### config.mk
export PLATFORM = ihp-sg13g2
export DESIGN_NAME = apb_timer_flat
export DESIGN_NICKNAME = d
export VERILOG_FILES = /design/src/rtl/soc_pkg.sv /design/src/rtl/apb_timer_if.sv /design/src/rtl/apb_resp_fsm.sv /design/src/rtl/apb_timer.sv /design/src/flat_wrapper.sv
export SDC_FILE = /design/constraint.sdc
export NUM_CORES = 1
export LEC_CHECK = 0
export ABC_AREA = 1
export BUFFER_PORTS_ARGS = -buffer_cell sg13g2_buf_2
export CORE_MARGIN = 20
export CORE_UTILIZATION = 30
export DETAILED_ROUTE_END_ITERATION = 10
export SLEW_MARGIN = 40
export SYNTH_ARGS = -nofsm -noshare
export SYNTH_HDL_FRONTEND = slang
export SYNTH_HIERARCHICAL = 1
export SYNTH_SLANG_ARGS = --single-unit
### constraint.sdc
create_clock -name clk -period 2.4 [get_ports clk]
set_clock_uncertainty 0.2 [all_clocks]
set_input_delay 0.6 -clock clk [delete_from_list [all_inputs] [get_ports clk]]
set_output_delay 0.6 -clock clk [all_outputs]
set_load 0.005 [all_outputs]
### src/rtl/soc_pkg.sv
// Shared SoC definitions: APB timer register map, CTRL fields, APB handshake
// state encoding and reset constants, plus a byte-strobe merge helper.
package soc_pkg;

    localparam logic [4:0] MTIME_LO_OFF    = 5'h00;
    localparam logic [4:0] MTIME_HI_OFF    = 5'h04;
    localparam logic [4:0] MTIMECMP_LO_OFF = 5'h08;
    localparam logic [4:0] MTIMECMP_HI_OFF = 5'h0C;
    localparam logic [4:0] CTRL_OFF        = 5'h10;

    localparam int CTRL_EN_BIT    = 0;
    localparam int CTRL_PRESC_LSB = 8;
    localparam int CTRL_PRESC_MSB = 15;

    localparam logic [63:0] MTIMECMP_RST = 64'hFFFF_FFFF_FFFF_FFFF;

    typedef enum logic [1:0] {
        APB_IDLE  = 2'd0,
        APB_SETUP = 2'd1,
        APB_WAIT  = 2'd2,
        APB_RESP  = 2'd3
    } apb_state_e;

    // Replace only the bytes whose strobe is set.
    function automatic logic [31:0] strb_merge(input logic [31:0] old_val,
                                               input logic [31:0] new_val,
                                               input logic [3:0]  strb);
        logic [31:0] res;
        res = old_val;
        for (int i = 0; i < 4; i++) begin
            if (strb[i]) res[8*i +: 8] = new_val[8*i +: 8];
        end
        return res;
    endfunction

endpackage

### src/rtl/apb_timer_if.sv
// APB bus bundle shared by the timer and its bus master.
interface apb_timer_if #(
    parameter int ADDR_WIDTH = 32,
    parameter int DATA_WIDTH = 32
);
    logic [ADDR_WIDTH-1:0] paddr;
    logic [DATA_WIDTH-1:0] pdata;
    logic [DATA_WIDTH-1:0] prdata;
    logic                  psel;
    logic                  penable;
    logic                  pwrite;
    logic [3:0]            pstb;
    logic                  pready;
    logic                  perr;

    modport master (
        output paddr, pdata, psel, penable, pwrite, pstb,
        input  prdata, pready, perr
    );

    modport slave (
        input  paddr, pdata, psel, penable, pwrite, pstb,
        output prdata, pready, perr
    );
endinterface

### src/rtl/apb_resp_fsm.sv
// APB handshake sequencer with one wait state; reusable by any APB slave.
module apb_resp_fsm
    import soc_pkg::*;
(
    input  logic       clk,
    input  logic       rts,
    input  logic       psel,
    input  logic       penable,
    output apb_state_e state,
    output logic       pready,
    output logic       commit
);
    apb_state_e state_q, state_d;

    // NOTE: reset is sampled on the clock edge, so it lives inside the clocked branch.
    always_ff @(posedge clk) begin
        if (rts) state_q <= APB_IDLE;
        else     state_q <= state_d;
    end

    always_comb begin
        state_d = state_q;
        case (state_q)
            APB_IDLE:  if (psel && !penable) state_d = APB_SETUP;
            APB_SETUP: if (psel && penable)  state_d = APB_WAIT;
            APB_WAIT:  state_d = APB_RESP;
            APB_RESP:  state_d = APB_IDLE;
            default:   state_d = APB_IDLE;
        endcase
        if (!psel) state_d = APB_IDLE;
    end

    assign state  = state_q;
    assign pready = (state_q == APB_RESP);
    assign commit = (state_q == APB_RESP) && psel;
endmodule

### src/rtl/apb_timer.sv
// 64-bit machine timer with compare interrupt behind an APB slave port.
// Define TIMER_PRESCALE_EN to enable the CTRL[15:8] tick prescaler.
module apb_timer
    import soc_pkg::*;
#(
    parameter int ADDR_WIDTH = 32,
    parameter int DATA_WIDTH = 32
) (
    input  logic       clk,
    input  logic       rts,
    apb_timer_if.slave apb,
    output logic       irq
);
    localparam int OFF_W = (ADDR_WIDTH < 5) ? ADDR_WIDTH : 5;

    apb_state_e state;
    logic       commit;

    logic [63:0]           mtime_q, mtime_d;
    logic [63:0]           cmp_q, cmp_d;
    logic [31:0]           snap_q, snap_d;
    logic                  en_q, en_d;
    logic                  irq_q, irq_d;
    logic                  perr_q, perr_d;
    logic [DATA_WIDTH-1:0] prdata_q, prdata_d;
`ifdef TIMER_PRESCALE_EN
    logic [7:0]            presc_q, presc_d;
    logic [7:0]            cnt_q, cnt_d;
`endif

    logic [4:0]  off;
    logic        addr_err, wr_commit, rd_load, tick;
    logic [31:0] ctrl_rd, rd_val;

    apb_resp_fsm u_fsm (
        .clk     (clk),
        .rts     (rts),
        .psel    (apb.psel),
        .penable (apb.penable),
        .state   (state),
        .pready  (apb.pready),
        .commit  (commit)
    );

    assign off = 5'(apb.paddr[OFF_W-1:0]);

    // NOTE: every always_comb output gets a default first so no path can infer a latch.
    always_comb begin
        addr_err  = (off > CTRL_OFF) || (off[1:0] != 2'b00);
        wr_commit = commit && apb.pwrite && !addr_err;
        rd_load   = (state == APB_WAIT) && apb.psel;

        ctrl_rd = '0;
        ctrl_rd[CTRL_EN_BIT] = en_q;
`ifdef TIMER_PRESCALE_EN
        ctrl_rd[CTRL_PRESC_MSB:CTRL_PRESC_LSB] = presc_q;
`endif
        case (off)
            MTIME_LO_OFF:    rd_val = mtime_q[31:0];
            MTIME_HI_OFF:    rd_val = snap_q;
            MTIMECMP_LO_OFF: rd_val = cmp_q[31:0];
            MTIMECMP_HI_OFF: rd_val = cmp_q[63:32];
            CTRL_OFF:        rd_val = ctrl_rd;
            default:         rd_val = '0;
        endcase

        // Read data exists only during RESP; errors and writes return zero.
        prdata_d = '0;
        perr_d   = 1'b0;
        snap_d   = snap_q;
        if (rd_load) begin
            perr_d = addr_err;
            if (!addr_err && !apb.pwrite) begin
                prdata_d = DATA_WIDTH'(rd_val);
                if (off == MTIME_LO_OFF) snap_d = mtime_q[63:32];
            end
        end

        en_d = en_q;
`ifdef TIMER_PRESCALE_EN
        presc_d = presc_q;
        cnt_d   = cnt_q;
        tick    = 1'b0;
        if (en_q) begin
            if (cnt_q == presc_q) begin
                tick  = 1'b1;
                cnt_d = '0;
            end else begin
                cnt_d = cnt_q + 8'd1;
            end
        end
`else
        tick = en_q;
`endif

        cmp_d   = cmp_q;
        mtime_d = tick ? mtime_q + 64'd1 : mtime_q;
        if (wr_commit) begin
            case (off)
                MTIME_LO_OFF:    mtime_d = {mtime_q[63:32], strb_merge(mtime_q[31:0], apb.pdata, apb.pstb)};
                MTIME_HI_OFF:    mtime_d = {strb_merge(mtime_q[63:32], apb.pdata, apb.pstb), mtime_q[31:0]};
                MTIMECMP_LO_OFF: cmp_d[31:0]  = strb_merge(cmp_q[31:0], apb.pdata, apb.pstb);
                MTIMECMP_HI_OFF: cmp_d[63:32] = strb_merge(cmp_q[63:32], apb.pdata, apb.pstb);
                CTRL_OFF: begin
                    if (apb.pstb[0]) en_d = apb.pdata[CTRL_EN_BIT];
`ifdef TIMER_PRESCALE_EN
                    if (apb.pstb[1]) presc_d = apb.pdata[CTRL_PRESC_MSB:CTRL_PRESC_LSB];
                    if (|apb.pstb)   cnt_d   = '0;
`endif
                end
                default: ;
            endcase
        end

        irq_d = en_q && (mtime_q >= cmp_q);
    end

    always_ff @(posedge clk) begin
        if (rts) begin
            mtime_q  <= '0;
            cmp_q    <= MTIMECMP_RST;
            snap_q   <= '0;
            en_q     <= 1'b0;
            irq_q    <= 1'b0;
            perr_q   <= 1'b0;
            prdata_q <= '0;
`ifdef TIMER_PRESCALE_EN
            presc_q  <= '0;
            cnt_q    <= '0;
`endif
        end else begin
            mtime_q  <= mtime_d;
            cmp_q    <= cmp_d;
            snap_q   <= snap_d;
            en_q     <= en_d;
            irq_q    <= irq_d;
            perr_q   <= perr_d;
            prdata_q <= prdata_d;
`ifdef TIMER_PRESCALE_EN
            presc_q  <= presc_d;
            cnt_q    <= cnt_d;
`endif
        end
    end

    assign apb.prdata = prdata_q;
    assign apb.perr   = perr_q;
    assign irq        = irq_q;
endmodule

### src/flat_wrapper.sv
// flat-port wrapper written by rule: the top's interface ports become plain ports
module apb_timer_flat import soc_pkg::*;
#(
    parameter int ADDR_WIDTH = 32,
    parameter int DATA_WIDTH = 32
)
  (clk, rts, irq, apb_paddr, apb_pdata, apb_psel, apb_penable, apb_pwrite, apb_pstb, apb_prdata, apb_pready, apb_perr);
  apb_timer_if #(.ADDR_WIDTH(ADDR_WIDTH), .DATA_WIDTH(DATA_WIDTH)) apb_i ();
  input  logic clk;
  input  logic rts;
  output logic irq;
  input wire logic [$bits(apb_i.paddr)-1:0] apb_paddr;
  input wire logic [$bits(apb_i.pdata)-1:0] apb_pdata;
  input wire logic [$bits(apb_i.psel)-1:0] apb_psel;
  input wire logic [$bits(apb_i.penable)-1:0] apb_penable;
  input wire logic [$bits(apb_i.pwrite)-1:0] apb_pwrite;
  input wire logic [$bits(apb_i.pstb)-1:0] apb_pstb;
  output wire logic [$bits(apb_i.prdata)-1:0] apb_prdata;
  output wire logic [$bits(apb_i.pready)-1:0] apb_pready;
  output wire logic [$bits(apb_i.perr)-1:0] apb_perr;
  assign apb_i.paddr = apb_paddr;
  assign apb_i.pdata = apb_pdata;
  assign apb_i.psel = apb_psel;
  assign apb_i.penable = apb_penable;
  assign apb_i.pwrite = apb_pwrite;
  assign apb_i.pstb = apb_pstb;
  assign apb_prdata = apb_i.prdata;
  assign apb_pready = apb_i.pready;
  assign apb_perr = apb_i.perr;
  apb_timer #(.ADDR_WIDTH(ADDR_WIDTH), .DATA_WIDTH(DATA_WIDTH)) u_core (.clk(clk), .rts(rts), .apb(apb_i), .irq(irq));
endmodule
==> flow_summary.yaml, run 1 <==
timing:
  setup_slack_ps: -252
  tightest_slew_ps: 408
  fin_crit_ps: 2650
  slew_headroom_pct: 83.7
  rsz0062_at_grt: "true"
  final-setup-viol-count: 20
  fmax_mhz: 377
  hold_viol_final: 0
  drv_fanout: 1
  drv_slew: 0
  min_period_over_period_pct: 111
yosys:
  ys_warn_count: 5
  synthCells: 1507
  yosysUniqueCellTypes: 31
  synth_commonest_cells: "a21oi_1 (245), inv_1 (214), dfrbpq_1 (197)"
  synth_top_area_cell: "dfrbpq_1"
  synth.area.top_cells: "dfrbpq_1 (46%), a21oi_1 (11%), o21ai_1 (8.2%)"
  syn_area_um2: 20800
  ys_ff_latch: 197
  avgSynthCellArea_um2: 13.8
  synth_most_common_cell: "a21oi_1"
  yosysSeqAreaShare_pct: 46.4
  synth_flop_cell: "dfrbpq_1"
  synth_top_area_share_pct: 46.4
clock_tree:
  clk_pin_slew_ps: 30
  cts_hold_buf: 0
  cts_sinks: 197
  cts_max_level: 5
  cts_tree: "built"
  cts_buffers: 49
  cts_max_path_buffers: 3
  clk_latency_ps: 380
  clock-root-buffer: "buf_8"
hold_path:
  hold_end: "u_core/snap_q[20]$_SDFFE_PP0P_"
  hold_start: "u_core/snap_q[20]$_SDFFE_PP0P_"
  hold_depth: 2
  hold_path.class: "flip-flop to flip-flop"
worst_setup_path:
  cp_max_fo: 4
  reg2reg_depth: 20
  reg2reg_from: "u_core/en_q$_SDFFE_PP0P_"
  r2r_slack_ps: -250
  crit_type: "flip-flop to flip-flop"
  worst_ep_arrival_time_ps: 2710
  worstPathRequired_ps: 2450
  timing.rr.end: "u_core/mtime_q[54]$_SDFFE_PP0P_"
  cp-end-kind: "flip-flop"
  crit_path_start_kind: "flip-flop"
layout:
  layout.nets: 2038
  area_growth_syn_to_layout_pct: 24.2
  regArea_um2: 9650
  fillerInstances: 4391
  finalNonFillerCells: 1968
  n_antenna_cell: 0
  multi_input_area_um2: 9190
  drive_gt1_share_pct: 12.7
floorplanning:
  ios: 108
  num_rows: 68
  taps: 0
  die_h_um: 303
  die_area_um2: 92000
  die_w_um: 303
  core_region_area_um2: 67600
  start_util_pct: 30.7
power:
  p_leak_nw: 2710
  vdd_drop_max_mv: 8.64
  comb_power_share_pct: 2.5
  power_frac_seq_pct: 57.0
  swShare_pct: 15.9
  switchingPower_mw: 1.20
  power_density_nw_per_um2: 292
  clkPwrFrac_pct: 40.5
  p_int_mw: 6.33
run_status:
  status: "finished with violations"
  violations: "fanout limit, setup timing"
place:
  io_buffers: 80
  gp_congestion: 0.517
  dp_slack_ps: -139
  placed_cells: 1855
  dp_hpwl_mm: 41.6
global_route:
  grt_max_degree: 17
  grt_pass1_vias: 11700
  grt_pass1_wl_mm: 80.8
  antenna_found_initial: 0
  overflow: 0
  grt.total_usage_pct: 7.48
drt:
  drt_iter0_markers: 705
  wl_per_cell_um: 27.1
  drcViolationCount: 0
  num_vias: 11900
  dr.max_layer_used: "Metal5"
  drt-metal2-wl_mm: 26.8
  viasPerCell: 6.05
  routed_wl_mm: 53.3
  ant_nets: 0
  firstDrtPassIters: 5
  metal3_length_mm: 23.8
  metal4_length_mm: 2.68
flow_run:
  cap_violations: 0
## registers in the layout, indices dropped and copies added (netlist names)
register,count
u_core/apb.perr,1
u_core/apb.prdata,32
u_core/mtime_q,64
u_core/irq,1
u_core/snap_q,32
u_core/u_fsm/state,2
u_core/en_q,1
u_core/cmp_q,64
## layout by cell type (no fill, tap or decap), types with 2 or more instances in the layout
cell,netlist,layout
a21o_1,2,2
a21oi_1,245,237
a21oi_2,2,10
a221oi_1,19,19
a22oi_1,111,111
and2_1,4,4
and3_1,6,6
buf_1,95,184
buf_16,0,16
buf_2,0,113
buf_4,2,6
buf_8,7,46
dfrbpq_1,197,195
dfrbpq_2,0,2
inv_1,214,215
inv_2,8,11
nand2_1,117,100
nand2_2,3,20
nand2b_1,7,7
nand3_1,50,50
nand3b_1,6,6
nand4_1,13,13
nor2_1,128,119
nor2_2,1,10
nor2b_1,12,12
nor3_1,31,28
nor3_2,7,10
nor4_1,15,13
nor4_2,0,2
o21ai_1,188,188
tiehi,2,197
xnor2_1,12,12
## how the worst max path moves through the flow
stage,startpoint,slack [ps],to,cells after the start
after floorplan,u_core/en_q$_SDFFE_PP0P_,3,u_core/mtime_q[61]$_SDFFE_PP0P_,15
after global placement,u_core/mtime_q[0]$_SDFFE_PP0P_,-30,u_core/mtime_q[59]$_SDFFE_PP0P_,18
after detailed placement,u_core/en_q$_SDFFE_PP0P_,-140,u_core/mtime_q[59]$_SDFFE_PP0P_,18
after CTS,u_core/en_q$_SDFFE_PP0P_,-90,u_core/mtime_q[59]$_SDFFE_PP0P_,18
after global routing,u_core/en_q$_SDFFE_PP0P_,-390,u_core/mtime_q[60]$_SDFFE_PP0P_,20
final,u_core/en_q$_SDFFE_PP0P_,-250,u_core/mtime_q[54]$_SDFFE_PP0P_,20
## critical path, cell delays in order (launching register included)
cell and delay, ps:
dfrbpq_2 190, nand2_2 70, nor3_2 110, buf_1 100, nand4_1 100, buf_4 110, nor3_2 140, buf_2 130
nand3_1 120, nor2_2 100, nand2_2 80, nor3_2 110, nand4_1 180, nor2b_2 110, nand4_1 130, buf_4 130
nor2_2 130, buf_1 110, nor2_1 30, o21ai_1 50, a21oi_1 80
## metrics by stage
| step | power (mW) | instance area, um2 | hold slack (ps) | utilization [%] | setup TNS [ps] |
|---|---|---|---|---|---|
| 6_report | 7.53 | 25800 | 88.2 | 38.2 | -2170 |
| 5_1_grt | 7.72 | 25800 | 103 | 38.2 | -6450 |
| 4_1_cts | 7.56 | 25600 | 88.3 | 37.8 | -431 |
| 3_5_place_dp | 4.51 | 23600 | 79.1 | 34.9 | -764 |
| 3_3_place_gp | 4.51 | 23600 | 77.3 | 34.9 | -64.7 |
| 2_1_floorplan | 4.42 | 22200 | 66.0 | - | 0 |
## cells by family (layout without fill, tap and decap cells)
group	Yosys count	after routing	synth area share, %
buffers and inverters	327	593	10.2
AO/OA/AOI/OAI	567	567	26.3
AND/OR/NAND/NOR	401	401	16.1
flip-flops	197	197	46.4
other	2	197	0.0698
XOR/XNOR	13	13	0.908
## power groups by stage
stage,clock (mW),sequential (mW),combinational [mW]
6_report,3.05,4.29,0.192
3_3_place_gp,0,4.33,0.181
5_1_grt,3.22,4.29,0.216
4_1_cts,3.08,4.29,0.185
2_1_floorplan,0,4.33,0.0971
3_5_place_dp,0,4.33,0.184
## timing repair
| item | in CTS | in global routing |
|---|---|---|
| gates resized for setup | 14 | 49 |
| cloned | 0 | 0 |
| setup endpoints to repair | 15 | 41 |
| pin swaps | 7 | 21 |
| setup buffers | 56 | 21 |
| endpoints found under the hold margin | 0 | 0 |
## routing by layer
layer	up-vias	GRT usage, %
Metal2	5451	17.9
Metal3	394	12.1
Metal4	8	0.499
Metal5	-	0
Metal1	6051	-
## area by class of cell
type | count | share of cell area, %
Sequential cell | 197 | 37.4
Multi-Input combinational cell | 981 | 35.6
Timing Repair Buffer | 316 | 10.7
Clock buffer | 49 | 5.83
Tie cell | 197 | 5.54
Inverter | 223 | 4.85
Clock inverter | 5 | 0.105
No activity file was read; power rests on OpenSTA's default activity.
==> inputs of run 2 (changes only) <==
==> constraint.sdc (replaced) <==
create_clock -name clk -period 2.93 [get_ports clk]
set_clock_uncertainty 0.2 [all_clocks]
set_input_delay 0.7325 -clock clk [delete_from_list [all_inputs] [get_ports clk]]
set_output_delay 0.7325 -clock clk [all_outputs]
set_load 0.005 [all_outputs]
==> run 2 against run 1 <==
Effect of this change:
- the flow finishes with violations (fanout limit)
- die area unchanged
- first-iteration DRC count increased by 20%
- core utilization shrank 1.7 points
- global-route usage shrank 0.22 points
- fmax is 1.7% lower
- sequential cell count did not move
- design area down 4.6%
- cell count decreased by 5.1%
- register-to-register slack better by 480 ps
- critical path type unchanged
- largest cell class unchanged
- highest routed layer unchanged
==> flow_summary.yaml, run 2 (same netlist as run 1, synthesis figures left out) <==
drt:
  firstDrtPassIters: 4
  num_vias: 11600
  drcViolationCount: 0
  routed_wl_mm: 51.7
  drt_iter0_markers: 844
  wl_per_cell_um: 27.7
  viasPerCell: 6.21
  metal4_length_mm: 3.28
  metal3_length_mm: 23.8
  ant_nets: 0
  dr.max_layer_used: "Metal5"
  drt-metal2-wl_mm: 24.5
floorplanning:
  die_h_um: 303
  ios: 108
  die_w_um: 303
  core_region_area_um2: 67600
  taps: 0
  num_rows: 68
  die_area_um2: 92000
  start_util_pct: 30.7
power:
  comb_power_share_pct: 2.5
  clkPwrFrac_pct: 40.6
  vdd_drop_max_mv: 4.39
  power_density_nw_per_um2: 251
  swShare_pct: 16.0
  p_int_mw: 5.18
  switchingPower_mw: 0.989
  p_leak_nw: 2780
  power_frac_seq_pct: 56.9
timing:
  hold_slack_ps: 87.0
  fmax_mhz: 370
  fin_crit_ps: 2700
  drv_slew: 0
  hold_viol_final: 0
  final.setup.tns_ps: 0
  final-setup-viol-count: 0
  drv_fanout: 1
  rsz0062_at_grt: "false"
  min_period_over_period_pct: 92.1
  slew_headroom_pct: 82.3
  tightest_slew_ps: 443
global_route:
  grt_max_degree: 17
  grt_pass1_vias: 11400
  grt_pass1_wl_mm: 78.5
  grt.total_usage_pct: 7.26
  overflow: 0
  antenna_found_initial: 0
place:
  dp_hpwl_mm: 41.5
  io_buffers: 80
  gp_congestion: 0.521
clock_tree:
  cts_setup_buffers: 0
  cts_buffers: 49
  clock-root-buffer: "buf_8"
  cts_max_path_buffers: 3
  cts_max_level: 5
  cts_hold_buf: 0
  clk_latency_ps: 380
  cts_tree: "built"
  post_cts_resized: 0
  cts_sinks: 197
  clk_pin_slew_ps: 30
worst_setup_path:
  crit_type: "flip-flop to flip-flop"
  cp-end-kind: "flip-flop"
  worst_ep_arrival_time_ps: 2750
  crit_path_start_kind: "flip-flop"
  worstPathRequired_ps: 2980
  cp_max_fo: 5
layout:
  top_regs: "u_core/cmp_q: 64 flops, u_core/mtime_q: 64 flops"
  mostFrequentLayoutCells: "a21oi_1 (245), inv_1 (219), dfrbpq_1 (197), tiehi (197), o21ai_1 (188)"
  final_common_cell: "a21oi_1"
  layout.nets: 1938
  drive_gt1_share_pct: 8.67
  area_growth_syn_to_layout_pct: 18.5
  fillerInstances: 4419
  n_antenna_cell: 0
run_status:
  violations: "fanout limit"
  status: "finished with violations"
flow_run:
  cap_violations: 0
hold_path:
  hold_path.class: "flip-flop to flip-flop"
run 2: cell types whose count changed in the layout (fill, tap and decap cells not counted), moves of 5 or more:
| cell | before | now |
|---|---|---|
| buf_1 | 184 | 126 |
| buf_2 | 113 | 86 |
| nand2_1 | 100 | 117 |
| nand2_2 | 20 | 3 |
| buf_8 | 46 | 36 |
| nor2_1 | 119 | 128 |
| nor2_2 | 10 | 1 |
| a21oi_1 | 237 | 245 |
| a21oi_2 | 10 | 2 |
| buf_4 | 6 | 1 |
run 2: power by group through the flow:
stage / sequential (mW) / combinational, mW / clock, mW
finish: 3.51 / 0.153 / 2.50
global route: 3.51 / 0.173 / 2.64
CTS: 3.51 / 0.148 / 2.52
detailed placement: 3.55 / 0.148 / 0
global placement: 3.55 / 0.145 / 0
floorplan: 3.54 / 0.0795 / 0
run 2: layout make-up:
class / instances / area (um2) / share of cell area, %
clock buffers: 49 / 1500 / 6.11
repair buffers: 216 / 1780 / 7.23
multi-input cells: 981 / 9000 / 36.6
clock inverters: 5 / 27.2 / 0.110
flip-flops and latches: 197 / 9650 / 39.2
inverters: 223 / 1230 / 5.01
tie cells: 197 / 1430 / 5.80
run 2: through the flow:
stage               setup slack, ps  power [mW]  util, %  instance area, um2  std cells
floorplan                       523        3.62        -               22200       1702
global placement                238        3.69     34.1               23100       1812
detailed placement              158        3.69     34.1               23100       1812
CTS                             142        6.19     36.4               24600       1866
global route                   5.89        6.32     36.4               24600       1868
finish                          231        6.17     36.4               24600       1868
run 2: final timing paths:
path,slack [ps],startpoint,cells past startpoint,end
max reg2reg,230,u_core/en_q$_SDFFE_PP0P_,16,u_core/mtime_q[62]$_SDFFE_PP0P_
min,90,u_core/snap_q[15]$_SDFFE_PP0P_,2,u_core/snap_q[15]$_SDFFE_PP0P_
max,230,u_core/en_q$_SDFFE_PP0P_,16,u_core/mtime_q[62]$_SDFFE_PP0P_
min reg2reg,90,u_core/snap_q[15]$_SDFFE_PP0P_,2,u_core/snap_q[15]$_SDFFE_PP0P_
run 2: metal layers:
metal   global-route usage (%)  vias to the layer above
Metal5                       0                        -
Metal2                    17.0                     5239
Metal3                    12.2                      509
Metal4                   0.346                       12
Metal1                       -                     5847
run 2: worst max-delay path: stages (launching register included):
cell	delay [ps]
dfrbpq_1	240
nand2_2	100
nor3_2	120
nand4_1	210
nor3_2	270
nand3_1	130
nor2_1	140
nand2_2	90
nor3_2	100
nand4_1	180
nor2b_2	100
nand4_1	250
nor2_2	200
nand2_1	80
nand2_1	40
nand2_1	60
a21oi_1	70
==> inputs of run 3 (changes only) <==
--- a/config.mk
+++ b/config.mk
@@ -8,8 +8,9 @@
 export ABC_AREA = 1
 export BUFFER_PORTS_ARGS = -buffer_cell sg13g2_buf_2
 export CORE_MARGIN = 20
-export CORE_UTILIZATION = 30
+export CORE_UTILIZATION = 60
 export DETAILED_ROUTE_END_ITERATION = 10
+export PLACE_DENSITY = 0.82
 export SLEW_MARGIN = 40
 export SYNTH_ARGS = -nofsm -noshare
 export SYNTH_HDL_FRONTEND = slang
==> run 3 against run 2 <==
Effect of this change:
- the flow still finishes with violations (fanout limit)
- sequential cell count is the same
- routed wire length shrank 5.7%
- critical path depth is the same
- die area shrank 44%
- non-clock buffer count shrank 1
- clock-buffer cell count is the same
- fmax is essentially flat
- sequential share of layout area grew 0.090 points
- via count grew 2.6%
- first-iteration DRC count grew 3.0%
- largest cell class unchanged
- largest power group unchanged
- highest routed layer unchanged
==> flow_summary.yaml, run 3 (same netlist as run 1, synthesis figures left out) <==
clock_tree:
  cts_tree: "built"
  clk_pin_slew_ps: 30
  cts_buffers: 49
  clock-root-buffer: "buf_8"
  cts_sinks: 197
  clk_latency_ps: 380
  cts_max_path_buffers: 3
  post_cts_resized: 0
  cts_max_level: 5
place:
  placed_cells: 1812
  gp_congestion: 0.519
  dp_hpwl_mm: 37.8
  io_buffers: 80
global_route:
  grt_pass1_wl_mm: 75.4
  overflow: 0
  grt_max_degree: 17
  antenna_found_initial: 0
  grt_pass1_vias: 11100
  grt.total_usage_pct: 12.5
floorplanning:
  core_region_area_um2: 33700
  die_h_um: 226
  die_area_um2: 51100
  start_util_pct: 61.7
  num_rows: 48
  taps: 0
  die_w_um: 226
  ios: 108
worst_setup_path:
  crit_type: "flip-flop to flip-flop"
  worst_path_largest_cell_delay_ps: 250
  cp-end-kind: "flip-flop"
  worst_ep_arrival_time_ps: 2750
  path_delay_family: "simple AND/OR/NAND/NOR gates"
  crit_path_frequent_cell: "nor3_2"
  worst-path-buf-inv: 2
  cp_slowest_cell: "nor3_2"
  worstPathRequired_ps: 2980
  cp_cell_sequence: "nand2_2 -> nor3_2 -> nand4_1 -> nor3_2 -> nand4_1 -> buf_2 -> nor3_2 -> nand4_1 -> nor3_2 -> nand3_1 -> buf_1 -> nor3_2 -> nand2_1 -> nand2_1 -> nand3_1 -> a21oi_2"
  cp_max_fo: 6
  crit_path_start_kind: "flip-flop"
timing:
  hold_viol_final: 0
  drv_slew: 0
  rsz0062_at_grt: "false"
  hold_slack_ps: 90.1
  slew_headroom_pct: 79.5
  drv_fanout: 1
  fin_crit_ps: 2700
  min_period_over_period_pct: 92.2
  final.setup.tns_ps: 0
  fmax_mhz: 370
  final-setup-viol-count: 0
  tightest_slew_ps: 513
layout:
  area_growth_syn_to_layout_pct: 18.2
  top_regs: "u_core/cmp_q: 64 flops, u_core/mtime_q: 64 flops"
  mostFrequentLayoutCells: "a21oi_1 (245), inv_1 (219), dfrbpq_1 (197), tiehi (197), o21ai_1 (188)"
  fillerInstances: 1586
  n_antenna_cell: 0
  finalNonFillerCells: 1867
  drive_gt1_share_pct: 8.52
  layout.nets: 1937
  final_common_cell: "a21oi_1"
power:
  p_leak_nw: 698
  power_density_nw_per_um2: 250
  power_frac_seq_pct: 57.3
  p_int_mw: 5.18
  swShare_pct: 15.6
  comb_power_share_pct: 2.5
  vdd_drop_max_mv: 37.9
  switchingPower_mw: 0.957
  clkPwrFrac_pct: 40.2
drt:
  routed_wl_mm: 48.8
  firstDrtPassIters: 5
  viasPerCell: 6.38
  ant_nets: 0
  drt_iter0_markers: 869
  drcViolationCount: 0
  num_vias: 11900
  wl_per_cell_um: 26.1
hold_path:
  hold_path.class: "flip-flop to flip-flop"
run_status:
  violations: "fanout limit"
  status: "finished with violations"
flow_run:
  cap_violations: 0
## run 3: changes by cell type in the layout (fill, tap and decap cells not counted)
cell	change
buf_1	+2
buf_8	-3
## run 3: layer usage
| layer | global-route usage [%] | vias up | share of wire, % | wire, um |
|---|---|---|---|---|
| Metal1 | - | 5836 | - | - |
| Metal2 | 31.3 | 5362 | 47 | 23100 |
| Metal3 | 19.8 | 701 | 44 | 21600 |
| Metal4 | 0.232 | 11 | 8.2 | 3990 |
| Metal5 | 0 | - | 0.16 | 76 |
## run 3: worst paths after layout
kind	startpoint	end	slack [ps]	cells after the start
setup / recovery	u_core/mtime_q[0]$_SDFFE_PP0P_	u_core/mtime_q[63]$_SDFFE_PP0P_	230	16
hold / removal	u_core/snap_q[19]$_SDFFE_PP0P_	u_core/snap_q[19]$_SDFFE_PP0P_	90	2
setup reg to reg	u_core/mtime_q[0]$_SDFFE_PP0P_	u_core/mtime_q[63]$_SDFFE_PP0P_	230	16
hold reg to reg	u_core/snap_q[19]$_SDFFE_PP0P_	u_core/snap_q[19]$_SDFFE_PP0P_	90	2
## run 3: area by class of cell
class | count | area, um2 | area share, %
timing repair buffer | 215 | 1720 | 7.01
clock inverter | 5 | 27.2 | 0.111
multi-input combinational | 981 | 9000 | 36.6
clock buffer | 49 | 1500 | 6.12
tie | 197 | 1430 | 5.82
inverter | 223 | 1230 | 5.02
sequential | 197 | 9650 | 39.3
## run 3: power by group through the flow
stage / logic (mW) / clock network, mW / registers (mW)
finish: 0.153 / 2.47 / 3.51
floorplan: 0.0795 / 0 / 3.54
detailed placement: 0.143 / 0 / 3.55
CTS: 0.145 / 2.48 / 3.51
global route: 0.171 / 2.59 / 3.51
global placement: 0.140 / 0 / 3.55
## run 3: repair_timing
item / CTS / global route
endpoints found under the setup margin: 0 / 2
endpoints found under the hold margin: 0 / 0
setup buffers: 0 / 1
hold buffers: 0 / 0
## run 3: through the flow
stage          area (um2)  setup WS, ps  utilization (%)  total power [mW]
5_1_grt             24600          29.3             72.9              6.28
6_report            24600           228             72.9              6.14
4_1_cts             24600           255             72.9              6.14
3_5_place_dp        23000           210             68.3              3.69
3_3_place_gp        23000           295             68.3              3.68
2_1_floorplan       22200           523                -              3.62
## run 3: tightest hold or removal path, stage by stage, from the launching register on
cell and delay, ps:
dfrbpq_1 180, inv_1 30, a21oi_1 50
